## src/rtl/uart_tx_if.sv

```systemverilog
// Byte-wide ready/valid handshake feeding the buffered UART transmitter.
// The producer drives data_in/data_in_valid; the transmitter answers with data_in_ready.
interface uart_tx_if;
    logic [7:0] data_in;
    logic       data_in_valid;
    logic       data_in_ready;

    modport master (output data_in, output data_in_valid, input  data_in_ready);
    modport slave  (input  data_in, input  data_in_valid, output data_in_ready);
endinterface

```

## src/rtl/uart_tx_buffered.sv

```systemverilog
// Buffered UART transmitter: FIFO_DEPTH-entry byte FIFO feeding an 8N1 serial framer.
// Optional feature: define UART_TX_PARITY_EN to append an even-parity bit (8E1 frame).
module uart_tx_buffered #(
    parameter int CLOCK_FREQ = 50_000_000,
    parameter int BAUD_RATE  = 12_500_000,
    parameter int FIFO_DEPTH = 4
) (
    input  logic                        clk,
    input  logic                        reset_n,
    uart_tx_if.slave                    in_if,
    output logic                        serial_out,
    output logic                        tx_busy,
    output logic [$clog2(FIFO_DEPTH):0] fifo_count
);

    localparam int SYMBOL_EDGE_TIME = CLOCK_FREQ / BAUD_RATE;
    localparam int CNT_W = (SYMBOL_EDGE_TIME > 1) ? $clog2(SYMBOL_EDGE_TIME) : 1;
    localparam int PTR_W = $clog2(FIFO_DEPTH);
    localparam int CW    = PTR_W + 1;

    typedef enum logic [2:0] {
        IDLE,
        START,
        DATA,
`ifdef UART_TX_PARITY_EN
        PARITY,
`endif
        STOP
    } state_t;

    state_t             state_q, state_d;
    logic [CNT_W-1:0]   bit_cnt_q, bit_cnt_d;
    logic [2:0]         bit_idx_q, bit_idx_d;
    logic [7:0]         shift_q, shift_d;
    logic               serial_q, serial_d;
    logic [PTR_W-1:0]   wr_ptr_q, rd_ptr_q;
    logic [CW-1:0]      count_q;
    logic [7:0]         mem [FIFO_DEPTH];
    logic [7:0]         head;
    logic               push, pop, bit_last;
`ifdef UART_TX_PARITY_EN
    logic               parity_q, parity_d;
`endif

    // Ready depends only on the registered count, so a pop never frees space in the same cycle
    assign in_if.data_in_ready = (count_q < CW'(FIFO_DEPTH));
    assign push       = in_if.data_in_valid && in_if.data_in_ready;
    assign head       = mem[rd_ptr_q];
    assign bit_last   = (bit_cnt_q == CNT_W'(SYMBOL_EDGE_TIME - 1));
    assign serial_out = serial_q;
    assign tx_busy    = (state_q != IDLE) || (count_q != '0);
    assign fifo_count = count_q;

    always_ff @(posedge clk) begin
        if (push) mem[wr_ptr_q] <= in_if.data_in;
    end

    always_ff @(posedge clk or negedge reset_n) begin
        if (!reset_n) begin
            wr_ptr_q <= '0;
            rd_ptr_q <= '0;
            count_q  <= '0;
        end else begin
            wr_ptr_q <= wr_ptr_q + PTR_W'(push);
            rd_ptr_q <= rd_ptr_q + PTR_W'(pop);
            count_q  <= count_q + CW'(push) - CW'(pop);
        end
    end

    always_ff @(posedge clk or negedge reset_n) begin
        if (!reset_n) begin
            state_q   <= IDLE;
            bit_cnt_q <= '0;
            bit_idx_q <= '0;
            serial_q  <= 1'b1;
        end else begin
            state_q   <= state_d;
            bit_cnt_q <= bit_cnt_d;
            bit_idx_q <= bit_idx_d;
            serial_q  <= serial_d;
        end
    end

    // Shift register holds payload only; a stale value is harmless because IDLE ignores it
    always_ff @(posedge clk) begin
        shift_q  <= shift_d;
`ifdef UART_TX_PARITY_EN
        parity_q <= parity_d;
`endif
    end

    always_comb begin
        state_d   = state_q;
        bit_cnt_d = bit_cnt_q;
        bit_idx_d = bit_idx_q;
        shift_d   = shift_q;
        pop       = 1'b0;
`ifdef UART_TX_PARITY_EN
        parity_d  = parity_q;
`endif
        if (state_q != IDLE) bit_cnt_d = bit_last ? '0 : bit_cnt_q + CNT_W'(1);

        case (state_q)
            IDLE: begin
                if (count_q != '0) begin
                    pop       = 1'b1;
                    state_d   = START;
                    bit_cnt_d = '0;
                end
            end
            START: begin
                if (bit_last) begin
                    state_d   = DATA;
                    bit_idx_d = '0;
                end
            end
            DATA: begin
                if (bit_last) begin
                    shift_d = {1'b0, shift_q[7:1]};
                    if (bit_idx_q == 3'd7) begin
`ifdef UART_TX_PARITY_EN
                        state_d = PARITY;
`else
                        state_d = STOP;
`endif
                    end else begin
                        bit_idx_d = bit_idx_q + 3'd1;
                    end
                end
            end
`ifdef UART_TX_PARITY_EN
            PARITY: begin
                if (bit_last) state_d = STOP;
            end
`endif
            STOP: begin
                // Chain straight into the next start bit so frames leave with no idle gap
                if (bit_last) begin
                    if (count_q != '0) begin
                        pop     = 1'b1;
                        state_d = START;
                    end else begin
                        state_d = IDLE;
                    end
                end
            end
            default: state_d = IDLE;
        endcase

        if (pop) begin
            shift_d  = head;
`ifdef UART_TX_PARITY_EN
            parity_d = ^head;
`endif
        end

        case (state_d)
            START:   serial_d = 1'b0;
            DATA:    serial_d = shift_d[0];
`ifdef UART_TX_PARITY_EN
            PARITY:  serial_d = parity_d;
`endif
            default: serial_d = 1'b1;
        endcase
    end

endmodule

```

## src/flat_wrapper.sv

```systemverilog
// flat-port wrapper written by rule: the top's interface ports become plain ports
module uart_tx_buffered_flat 
#(
    parameter int CLOCK_FREQ = 50_000_000,
    parameter int BAUD_RATE  = 12_500_000,
    parameter int FIFO_DEPTH = 4
)
  (clk, reset_n, serial_out, tx_busy, fifo_count, in_if_data_in, in_if_data_in_valid, in_if_data_in_ready);
  uart_tx_if in_if_i ();
  input  logic clk;
  input  logic reset_n;
  output logic serial_out;
  output logic tx_busy;
  output logic [$clog2(FIFO_DEPTH):0] fifo_count;
  input wire logic [$bits(in_if_i.data_in)-1:0] in_if_data_in;
  input wire logic [$bits(in_if_i.data_in_valid)-1:0] in_if_data_in_valid;
  output wire logic [$bits(in_if_i.data_in_ready)-1:0] in_if_data_in_ready;
  assign in_if_i.data_in = in_if_data_in;
  assign in_if_i.data_in_valid = in_if_data_in_valid;
  assign in_if_data_in_ready = in_if_i.data_in_ready;
  uart_tx_buffered #(.CLOCK_FREQ(CLOCK_FREQ), .BAUD_RATE(BAUD_RATE), .FIFO_DEPTH(FIFO_DEPTH)) u_core (.clk(clk), .reset_n(reset_n), .in_if(in_if_i), .serial_out(serial_out), .tx_busy(tx_busy), .fifo_count(fifo_count));
endmodule
```

## config.mk

```make
export PLATFORM = ihp-sg13g2
export DESIGN_NAME = uart_tx_buffered_flat
export DESIGN_NICKNAME = d
export VERILOG_FILES = /design/src/rtl/uart_tx_if.sv /design/src/rtl/uart_tx_buffered.sv /design/src/flat_wrapper.sv
export SDC_FILE = /design/constraint.sdc
export NUM_CORES = 1
export LEC_CHECK = 0
export ABC_AREA = 1
export BUFFER_PORTS_ARGS = -buffer_cell sg13g2_buf_4
export CAP_MARGIN = 25
export CORE_ASPECT_RATIO = 0.6
export CORE_MARGIN = 22
export CORE_UTILIZATION = 45
export DETAILED_ROUTE_END_ITERATION = 8
export SKIP_CTS_REPAIR_TIMING = 1
export SLEW_MARGIN = 20
export SYNTH_ARGS = -nofsm -noshare
export SYNTH_HDL_FRONTEND = slang
export SYNTH_SLANG_ARGS = --single-unit
```

## constraint.sdc

```tcl
create_clock -name clk -period 3.1 [get_ports clk]
set_input_delay 0.62 -clock clk [delete_from_list [all_inputs] [get_ports clk]]
set_output_delay 0.62 -clock clk [all_outputs]
set_load 0.02 [all_outputs]
```

* Word-level counts from Yosys, hierarchy flattened
Memories as Yosys holds them, arrays and structs flattened. Cells that the tools add are included.
Word-level totals: output and inout port bits 6, memories 1, word-level logic and storage cells 61, bits in latches 0, memory bits (read-only) 0, RAM bits 32, input port bits 11, register bits 24
Cells by class: $add $sub $neg 6, shifts and indexed selects 0, div/mod/pow operators 0, $mul 0, reduce and logical (&&, ||, !) cells 10, multiplexer cells 24, magnitude comparators 1, bitwise logic cells 0, equality and inequality tests 10
Memory list:
- u_core.mem | words 4, bits a word 8, rd ports 1, clocked after Yosys merged registers in 0, wr ports 1, RTL line uart_tx_buffered.sv:38 | logic [7:0] mem [FIFO_DEPTH];
Operators with widths (count):
- 3-bit two-way mux | 8
- 8-bit two-way mux | 3
- 3-bit case mux with 4 select lines | 1
- 3-bit by 2-bit equality test with 1-bit output (second input constant) | 3
- 2-bit two-way mux | 4
- 3-bit by 1-bit equality test with 1-bit output (second input constant) | 2
- 3-bit case mux with 2 select lines | 1
- 2-bit nonzero test | 3
- 3-bit nonzero test | 2
- 1-bit two-way mux | 5
- 2-bit by 1-bit adder with 2-bit output | 2
- 2-bit by 1-bit inequality test with 1-bit output (second input constant) | 2
- 1-bit case mux with 2 select lines | 2
- 4-bit AND reduction | 1
- 3-bit by 1-bit adder with 3-bit output | 1
- 3-bit by 1-bit adder with 3-bit output (second input constant) | 1
- 3-bit equality test (second input constant) | 1
- 3-bit zero test | 1
- 3-bit < comparator (second input constant) | 1
- 3-bit by 1-bit subtractor with 3-bit output | 1
- 2-bit by 1-bit adder with 2-bit output (second input constant) | 1
- 2-bit equality test (second input constant) | 1
- 2-bit inequality test (second input constant) | 1
- 2-bit AND reduction | 1
- other kinds (2) | 2

* Logic depth before layout (Yosys ltp)
Gate-level depths: netlist of the first run.
depth in word-level cells 6, mapped depth 9, depth with buffers taken out 9

* Worst setup path after synthesis of the first run
OpenSTA, ideal clock, no wires.
path type register to output, start point reg u_core.count_q[1], in the netlist u_core.fifo_count[1], end point out tx_busy, arrival 675 ps, setup slack 1805 ps, required time 2480 ps, cell stages (with the launch flop) 3, path through dfrbpq_1 -> nor2_1 -> nand4_1
On the way: word-level cells in the longest chain between the ends 2
Ends and longest elaborated chain:
- start: declaration | RTL line uart_tx_buffered.sv:37 | logic [CW-1:0] count_q;
- start signal: assignment | RTL line uart_tx_buffered.sv:66 | count_q <= count_q + CW'(push) - CW'(pop);
- 3-bit nonzero test | RTL line uart_tx_buffered.sv:51 | assign tx_busy = (state_q != IDLE) || (count_q != '0);
- 1-bit logical OR | RTL line uart_tx_buffered.sv:51
- end: declaration | RTL line flat_wrapper.sv:13 | output logic tx_busy;
No other way between the ends.

* Worst setup path in the final report of the first run
Same ends and word-level chain as after synthesis.

==> results of run 1 <==
## worst max path at each step
stage / to / slack [ns]
6_report: tx_busy / 1.49
5_1_grt: tx_busy / 1.41
4_1_cts: tx_busy / 1.49
3_5_place_dp: u_core.mem[0][4]$_DFFE_PP_ / 1.45
3_3_place_gp: u_core.mem[0][3]$_DFFE_PP_ / 1.48
2_1_floorplan: tx_busy / 1.80
## per-layer routing
metal	global-route usage [%]	part of all wire (%)	vias up
Metal5	0	0.75	-
Metal3	9.47	53	18
Metal2	9.90	46	849
Metal4	0	0.58	4
Metal1	-	-	1076
## sequential cells by signal (all words and copies together) (netlist names)
register	count
u_core.mem	32
u_core.shift_q	8
u_core.bit_idx_q	3
u_core.fifo_count	3
u_core.bit_cnt_q	2
u_core.rd_ptr_q	2
u_core.state_q	2
u_core.wr_ptr_q	2
u_core.serial_out	1
## final cells by class
cell class / count / area [um^2] / area share, %
sequential: 55 / 2690 / 50.7
multi-input combinational: 179 / 1630 / 30.7
timing repair buffer: 31 / 341 / 6.41
tie: 40 / 290 / 5.46
inverter: 39 / 221 / 4.16
clock buffer: 9 / 131 / 2.46
clock inverter: 1 / 5.44 / 0.102
## through the flow
step | utilization [%] | setup WS, ns | instances | hold WS, ns | area (um^2)
after floorplan | - | 1.80 | 322 | 0.266 | 4930
after global placement | 52.3 | 1.48 | 344 | 0.278 | 5180
after detailed placement | 52.3 | 1.45 | 344 | 0.280 | 5180
after CTS | 53.7 | 1.49 | 354 | 0.295 | 5320
after global routing | 53.7 | 1.41 | 354 | 0.306 | 5320
final | 53.7 | 1.49 | 354 | 0.292 | 5320
## worst max-delay path: cells and delay by family (launching register included)
family / cells / cell delay, ns
simple gates: 2 / 0.39
flops: 1 / 0.22
buf+inv: 1 / 0.14
## power by group through the flow
stage	combinational (mW)	sequential (mW)	clock, mW
floorplan	0.538	1.54	0
global placement	0.708	1.57	0
detailed placement	0.722	1.57	0
CTS	0.729	1.56	0.262
global route	0.824	1.58	0.282
finish	0.724	1.55	0.252
## cell families (layout without fill, tap and decap cells)
family,count (synthesis),in the layout
compound gates,88,88
xor+xnor,7,7
buf+inv,48,80
flops,55,55
mux,1,1
other cells,1,40
simple gates,83,83
## cell usage in the layout, fill, tap and decap left out
cell,synthesis,final
dfrbpq_1,55,55
o21ai_1,51,51
nand2_1,46,46
tiehi,1,40
inv_1,36,37
a21oi_1,27,27
buf_4,3,25
buf_1,4,15
nor2_1,9,9
nand2_2,7,7
nor3_1,7,7
xnor2_1,6,6
a21o_1,6,6
nand3_1,3,3
nand2b_1,3,3
a22oi_1,3,3
inv_2,2,2
nor2_2,2,2
nand4_1,2,2
inv_4,1,1
mux2_1,1,1
nor3_2,1,1
a21oi_2,1,1
nor2b_2,1,1
xor2_1,1,1
and2_1,1,1
nor2b_1,1,1
==> results_dict.tcl, run 1 <==
set metrics [dict create \
    hold-path-cell-count 2 \
    synth-simple-area-share_pct 14.7 \
    synth_mux_area_share_pct 0.390 \
    critPathLaunch "u_core.fifo_count[1]$_DFF_PN0_" \
    timing.rr.end "u_core.serial_out$_DFF_PN1_" \
    ys_warn_count 1 \
    dpl.hpwl_um 5660 \
    synth_comb_area_leader "compound AO/OA/AOI/OAI gates" \
    hp-start "u_core.mem[0][0]$_DFFE_PP_" \
    yosysUniqueCellTypes 28 \
    drt-initial-drc-count 76 \
    pwr-share-seq_pct 61.4 \
    synth_compound_area_share_pct 17.9 \
    row_count 20 \
    min_path_type "flip-flop to flip-flop" \
    cts_sinks 55 \
    first_pass_iters 4 \
    htreeDepth 3 \
    cap_violations 0 \
    synth_area_leaders "dfrbpq_1 58%, o21ai_1 10%, nand2_1 7.2%, a21oi_1 5.3%, inv_1 4.2%" \
    pwr-share-comb_pct 28.6 \
    min_to "u_core.mem[0][0]$_DFFE_PP_" \
    final_nets 366 \
    wirelength_um 7290 \
    hold_viol_final 0 \
    die-area_mm2 0.0215 \
    p_leak_nw 307 \
    ctsRootBufferMaster "buf_4" \
    cp_data_arrival_time_ns 0.99 \
    clkTransAtPathRegs_ns 0.05 \
    grt_max_degree 9 \
    rrSetupSlack_ns 1.63 \
    core_mm2 0.00991 \
    crit_required_ns 2.48 \
    diodes 0 \
    synth_top_cells_by_count "55 x dfrbpq_1, 51 x o21ai_1, 46 x nand2_1" \
    wl_metal4_um 42 \
    antenna_found_initial 0 \
    syn_avg_cell_area_um2 16.4 \
    setup_violations 0 \
    synth.most_common_cell "dfrbpq_1" \
    r2r_cells 7 \
    ios 17 \
    wl_metal2_um 3340 \
    path_max_fanout 5 \
    final.setup.tns_ns 0 \
    synth_top_area_share_pct 58.0 \
    n_tap_cell 0 \
    synth_xor_area_share_pct 2.19 \
    drv_slew 0 \
    clk_path_buf_depth 2 \
    ys_seq_elements 55 \
    drcViolationCount 0 \
    critical_path_class "flip-flop to output pin" \
    drive_gt1_share_pct 11.3 \
    syn_area_mm2 0.00465 \
    ant_nets 0 \
    p_clk_share_pct 10.0 \
    vias 1947 \
    outcome "finished clean" \
    cpMaxStageDelayCell "dfrbpq_1" \
    syn_inst 283 \
    synthFlopType "dfrbpq_1" \
    end_kind "output pin" \
    synth_top_cell_by_area "dfrbpq_1" \
    grt_pass1_wl_um 11900 \
    die_h_um 123 \
    start_util_pct 46.9 \
    rr_startpoint "u_core.state_q[1]$_DFF_PN0_" \
    gr-usage-all-layers_pct 4.85 \
    gp_congestion 0.488 \
    pwr_density_cell_mw_per_mm2 476 \
    post_drt_wl_per_cell_um 20.6 \
    die_x_um 175 \
    power_mw 2.53 \
    wl_metal3_um 3850 \
    numCtsBuffers 9 \
    grt_pass1_vias 2042 \
    viasPerCell 5.50 \
    syn2layout_area_growth_pct 14.4 \
    internal_power_mw 1.82 \
    power.switching_uw 709 \
    num-fill-cells 577 \
    tightestPinTransition_ns 0.414 \
    rsz0062_at_grt "no" \
    synth_seq_area_share_pct 58.0 \
    drv_fanout 0 \
    slew_headroom_pct 83.5 \
    fin_crit_ns 1.61 \
    cts_tree "built" \
    ir_drop_mv 12.5 \
    fin_skew_ns 0.00889 \
    port_buffers 16 \
    switching_share_pct 28.0 \
    clk-insertion-delay-late_ns 0.24 \
    grt.overflow.total 0 \
    path_cells "nor2_1, nand4_1, buf_4" \
    max_stage_delay_ns 0.22 \
    post-route-period-util_pct 51.9 \
    cp-start-kind "flip-flop" \
    max_freq_ghz 0.621 \
]
Note: power is estimated with default switching activity, not from simulation.
==> inputs of run 2 (changes only) <==
Clock period 3.1 ns to 1.7 ns, I/O delays scaled along.
==> results_dict.tcl, run 2 (synthesized netlist as in run 1, its figures left out) <==
set metrics [dict create \
    largest_reg_flops 32 \
    die_h_um 123 \
    wl_metal3_um 3900 \
    grt.overflow.total 0 \
    switching_share_pct 28.3 \
    setup_violations 0 \
    post-route-period-util_pct 75.8 \
    ctsRootBufferMaster "buf_4" \
    hold_viol_final 0 \
    cts_tree "built" \
    critical_path.top_delay_family "simple AND/OR/NAND/NOR gates" \
    ios 17 \
    crit_required_ns 1.36 \
    cap_violations 0 \
    worst-path-buf-inv 1 \
    path_cells "nor2_1, nand4_1, buf_4" \
    wl_metal2_um 3340 \
    grtUsagemetal2_pct 10.2 \
    dpl.hpwl_um 5760 \
    wl_metal4_um 63 \
    fin_ws_ns 0.412 \
    drcViolationCount 0 \
    die-area_mm2 0.0215 \
    n_tap_cell 0 \
    path_max_fanout 5 \
    viasPerCell 5.44 \
    internal_power_mw 3.32 \
    layout_commonest_cell "dfrbpq_1" \
    min_path_type "flip-flop to flip-flop" \
    clkTransAtPathRegs_ns 0.05 \
    dp_worst_setup_slack_ns 0.450 \
    numCtsBuffers 9 \
    final.setup.tns_ns 0 \
    row_count 20 \
    outcome "finished clean" \
    core_mm2 0.00991 \
    clk-insertion-delay-late_ns 0.24 \
    port_buffers 16 \
    max_freq_ghz 0.776 \
    drive_gt1_share_pct 11.5 \
    ant_nets 0 \
    cpMaxStageDelayCell "dfrbpq_1" \
    post_drt_wl_per_cell_um 20.6 \
    die_x_um 175 \
    grt_pass1_wl_um 12200 \
    first_pass_iters 4 \
    num-fill-cells 572 \
    rsz0062_at_grt "no" \
    pwr-share-comb_pct 28.4 \
    end_kind "output pin" \
    grt_use_metal3_pct 9.71 \
    drt-initial-drc-count 90 \
    ir_drop_mv 12.6 \
    gr-usage-all-layers_pct 4.98 \
    drv_fanout 0 \
    power.switching_mw 1.31 \
    fin_skew_ns 0.00690 \
    slew_headroom_pct 92.1 \
    pwr-share-seq_pct 61.5 \
    drv_slew 0 \
    busiest_layer "Metal2" \
    largest_register "u_core.mem" \
    diodes 0 \
    tightestPinTransition_ns 0.199 \
    p_clk_share_pct 10.1 \
    grt_pass1_vias 2099 \
    htreeDepth 3 \
    grt_max_degree 9 \
    cp-start-kind "flip-flop" \
    fin_crit_ns 1.29 \
    start_util_pct 46.9 \
    cp_data_arrival_time_ns 0.95 \
    wirelength_um 7310 \
    pwr_density_cell_mw_per_mm2 870 \
    antenna_found_initial 0 \
    cts_sinks 55 \
    critical_path_class "flip-flop to output pin" \
    clk_path_buf_depth 2 \
    p_leak_nw 308 \
    final_nets 367 \
    layout.cells.most_common_list "55 x dfrbpq_1, 51 x o21ai_1, 46 x nand2_1" \
    syn2layout_area_growth_pct 14.6 \
    vias 1930 \
    max_stage_delay_ns 0.22 \
    reg.largest.list "u_core.mem x32, u_core.shift_q x8" \
    grtUsagemetal4_pct 0 \
    gp_congestion 0.488 \
]
[run 2: cell count changes in the layout (fill, tap and decap cells not counted), sizes merged]
cell	previous run	this run
buf	40	41
[run 2: power groups by stage]
| stage | Sequential [mW] | Combinational, mW | Clock [mW] |
|---|---|---|---|
| 3_5_place_dp | 2.88 | 1.31 | 0 |
| 6_report | 2.85 | 1.32 | 0.469 |
| 2_1_floorplan | 2.80 | 0.980 | 0 |
| 4_1_cts | 2.86 | 1.32 | 0.486 |
| 3_3_place_gp | 2.87 | 1.30 | 0 |
| 5_1_grt | 2.90 | 1.51 | 0.523 |
[run 2: stage by stage]
stage	cells	utilization (%)	power [mW]	hold WS [ns]	area, um^2
global placement	345	52.4	4.17	0.277	5190
finish	355	53.8	4.63	0.292	5330
detailed placement	345	52.4	4.19	0.281	5190
floorplan	322	-	3.78	0.266	4930
global route	355	53.8	4.93	0.285	5330
CTS	355	53.8	4.66	0.291	5330
[run 2: layout make-up]
type,instances,area (um^2),share of cell area [%]
Clock buffer,9,131,2.45
Clock inverter,1,5.44,0.102
Inverter,39,221,4.16
Multi-Input combinational cell,179,1630,30.7
Sequential cell,55,2690,50.6
Tie cell,40,290,5.45
Timing Repair Buffer,32,350,6.57
[run 2: path summary, 6_finish.rpt]
kind	from	endpoint	slack (ns)	cells past startpoint
worst max-delay path	u_core.fifo_count[1]$_DFF_PN0_	tx_busy	0.41	3
worst min-delay path	u_core.mem[0][0]$_DFFE_PP_	u_core.mem[0][0]$_DFFE_PP_	0.29	2
worst max register to register	u_core.rd_ptr_q[0]$_DFF_PN0_	u_core.shift_q[3]$_DFFE_PP_	0.47	7
worst min register to register	u_core.mem[0][0]$_DFFE_PP_	u_core.mem[0][0]$_DFFE_PP_	0.29	2
max in group asynchronous	reset_n	u_core.fifo_count[1]$_DFF_PN0_	1.16	2
min in group asynchronous	reset_n	u_core.bit_idx_q[2]$_DFFE_PN0P_	0.31	1
[run 2: routing by layer]
metal	share of wire, %	vias to the layer above
Metal5	0.096	-
Metal4	0.86	2
Metal3	53	14
Metal2	46	839
Metal1	-	1075
[run 2: worst reg2reg max path, delay by kind of cell (launching register included)]
family	cells	stage delay [ns]
and+or+nand+nor	1	0.16
AOI/OAI and AO/OA	4	0.29
DFF	1	0.30
buffers and inverters	2	0.37
==> inputs of run 3 (changes only) <==
Settings changed: PLACE_DENSITY from default to 0.67.
Clock period 1.7 ns to 1 ns, I/O delays scaled along.
==> results_dict.tcl, run 3 (synthesized netlist as in run 1, its figures left out) <==
set metrics [dict create \
    outcome "complete, but fails checks" \
    violations "setup timing" \
    clk_path_buf_depth 2 \
    pwr_density_cell_mw_per_mm2 1470 \
    end_kind "flip-flop" \
    ios 17 \
    tightestPinTransition_ns 0.171 \
    start_util_pct 46.9 \
    cts_sinks 55 \
    wl_metal2_um 4170 \
    setup_violations 30 \
    hold_ws_ns 0.178 \
    die_h_um 123 \
    drv_fanout 0 \
    fin_cells 403 \
    fin_ws_ns -0.0666 \
    placed_cell_area_mm2 0.00546 \
    die-area_mm2 0.0215 \
    layout.cells.most_common_list "51 x o21ai_1, 49 x dfrbpq_1, 42 x nand2_1" \
    largest_register "u_core.mem" \
    max_freq_ghz 0.938 \
    wl_metal3_um 4080 \
    die_x_um 175 \
    drv_slew 0 \
    place_inst 371 \
    fin_skew_ns 0.00551 \
    r2r_cells 10 \
    dp_worst_setup_slack_ns -0.0366 \
    syn2layout_area_growth_pct 29.6 \
    wl_metal4_um 110 \
    crit_required_ns 1.12 \
    ir_drop_mv 19.4 \
    min_path_type "input port to async pin" \
    final_nets 415 \
    path_max_fanout 4 \
    grt_pass1_wl_um 12900 \
    post-route-period-util_pct 107 \
    design_area_mm2 0.00603 \
    final_util_pct 60.8 \
    dpl.hpwl_um 6090 \
    p_leak_nw 272 \
    ctsRootBufferMaster "buf_4" \
    gp_congestion 0.487 \
    diodes 0 \
    final.setup.tns_ns -0.893 \
    numCtsBuffers 9 \
    n_tap_cell 0 \
    grt_max_degree 9 \
    drive_gt1_share_pct 23.1 \
    power_mw 8.88 \
    slew_headroom_pct 93.2 \
    vias 2152 \
    clkTransAtPathRegs_ns 0.05 \
    gr-usage-all-layers_pct 5.23 \
    clk-insertion-delay-late_ns 0.24 \
    critical_path_class "flip-flop to flip-flop" \
    row_count 20 \
    viasPerCell 5.34 \
    first_pass_iters 4 \
    layout_commonest_cell "o21ai_1" \
    num-fill-cells 548 \
    wirelength_um 8400 \
    cap_violations 0 \
    port_buffers 16 \
    top_layer "Metal5" \
    htreeDepth 3 \
    largest_reg_flops 32 \
    grt.overflow.total 0 \
    fin_crit_ns 1.07 \
    hold_viol_final 0 \
    cts_tree "built" \
    drt-initial-drc-count 62 \
    drcViolationCount 0 \
    cp-start-kind "flip-flop" \
    core_mm2 0.00991 \
    grt_pass1_vias 2157 \
    cp_data_arrival_time_ns 1.18 \
    rsz0062_at_grt "yes" \
    antenna_found_initial 0 \
    post_drt_wl_per_cell_um 20.8 \
    ant_nets 0 \
    reg.largest.list "u_core.mem x32, u_core.shift_q x8" \
]
-- run 3: cell count changes in the layout (fill, tap and decap cells not counted), moves of 5 or more --
| cell | delta |
|---|---|
| buf_1 | +26 |
| buf_8 | +12 |
| buf_2 | +9 |
| nor3_1 | -7 |
| nor3_2 | +7 |
| dfrbpq_1 | -6 |
| dfrbpq_2 | +6 |
| a21oi_1 | -5 |
| a21oi_2 | +5 |
| nor2_1 | -5 |
| nor2_2 | +5 |
-- run 3: metal layers --
metal	vias to the layer above	track usage (%)
Metal2	945	11.3
Metal4	4	0
Metal3	34	9.73
Metal1	1169	-
Metal5	-	0
-- run 3: layout make-up --
type | instances | area (um^2) | share of cell area, %
Clock buffer | 9 | 131 | 2.17
Clock inverter | 1 | 5.44 | 0.0903
Inverter | 39 | 230 | 3.82
Multi-Input combinational cell | 179 | 1750 | 29.0
Sequential cell | 55 | 2710 | 44.9
Tie cell | 40 | 290 | 4.82
Timing Repair Buffer | 80 | 918 | 15.2
-- run 3: critical path, cell delays in order (launching register included) --
cell	delay, ns
dfrbpq_2	0.21
inv_2	0.05
nand2_2	0.05
nand2_2	0.04
nand3_1	0.16
buf_2	0.14
nor2_2	0.06
nor2_2	0.04
nor2_2	0.08
nand2_2	0.06
a21oi_2	0.06
-- run 3: final timing paths --
kind | startpoint | end | slack, ns
worst max-delay path | u_core.state_q[1]$_DFF_PN0_ | u_core.fifo_count[2]$_DFF_PN0_ | -0.07
worst min-delay path | reset_n | u_core.bit_cnt_q[1]$_DFF_PN0_ | 0.18
worst max register to register | u_core.state_q[1]$_DFF_PN0_ | u_core.fifo_count[2]$_DFF_PN0_ | -0.07
worst min register to register | u_core.mem[1][1]$_DFFE_PP_ | u_core.mem[1][1]$_DFFE_PP_ | 0.30
max in group asynchronous | reset_n | u_core.wr_ptr_q[1]$_DFF_PN0_ | 0.62
min in group clk | in_if_data_in[0] | u_core.mem[0][0]$_DFFE_PP_ | 0.19
-- run 3: report_power, final --
part	switching, mW	total (mW)	internal [mW]
logic	1.75	3.27	1.52
clock network	0.460	0.796	0.335
registers	0.370	4.80	4.43
total	2.58	8.88	6.29
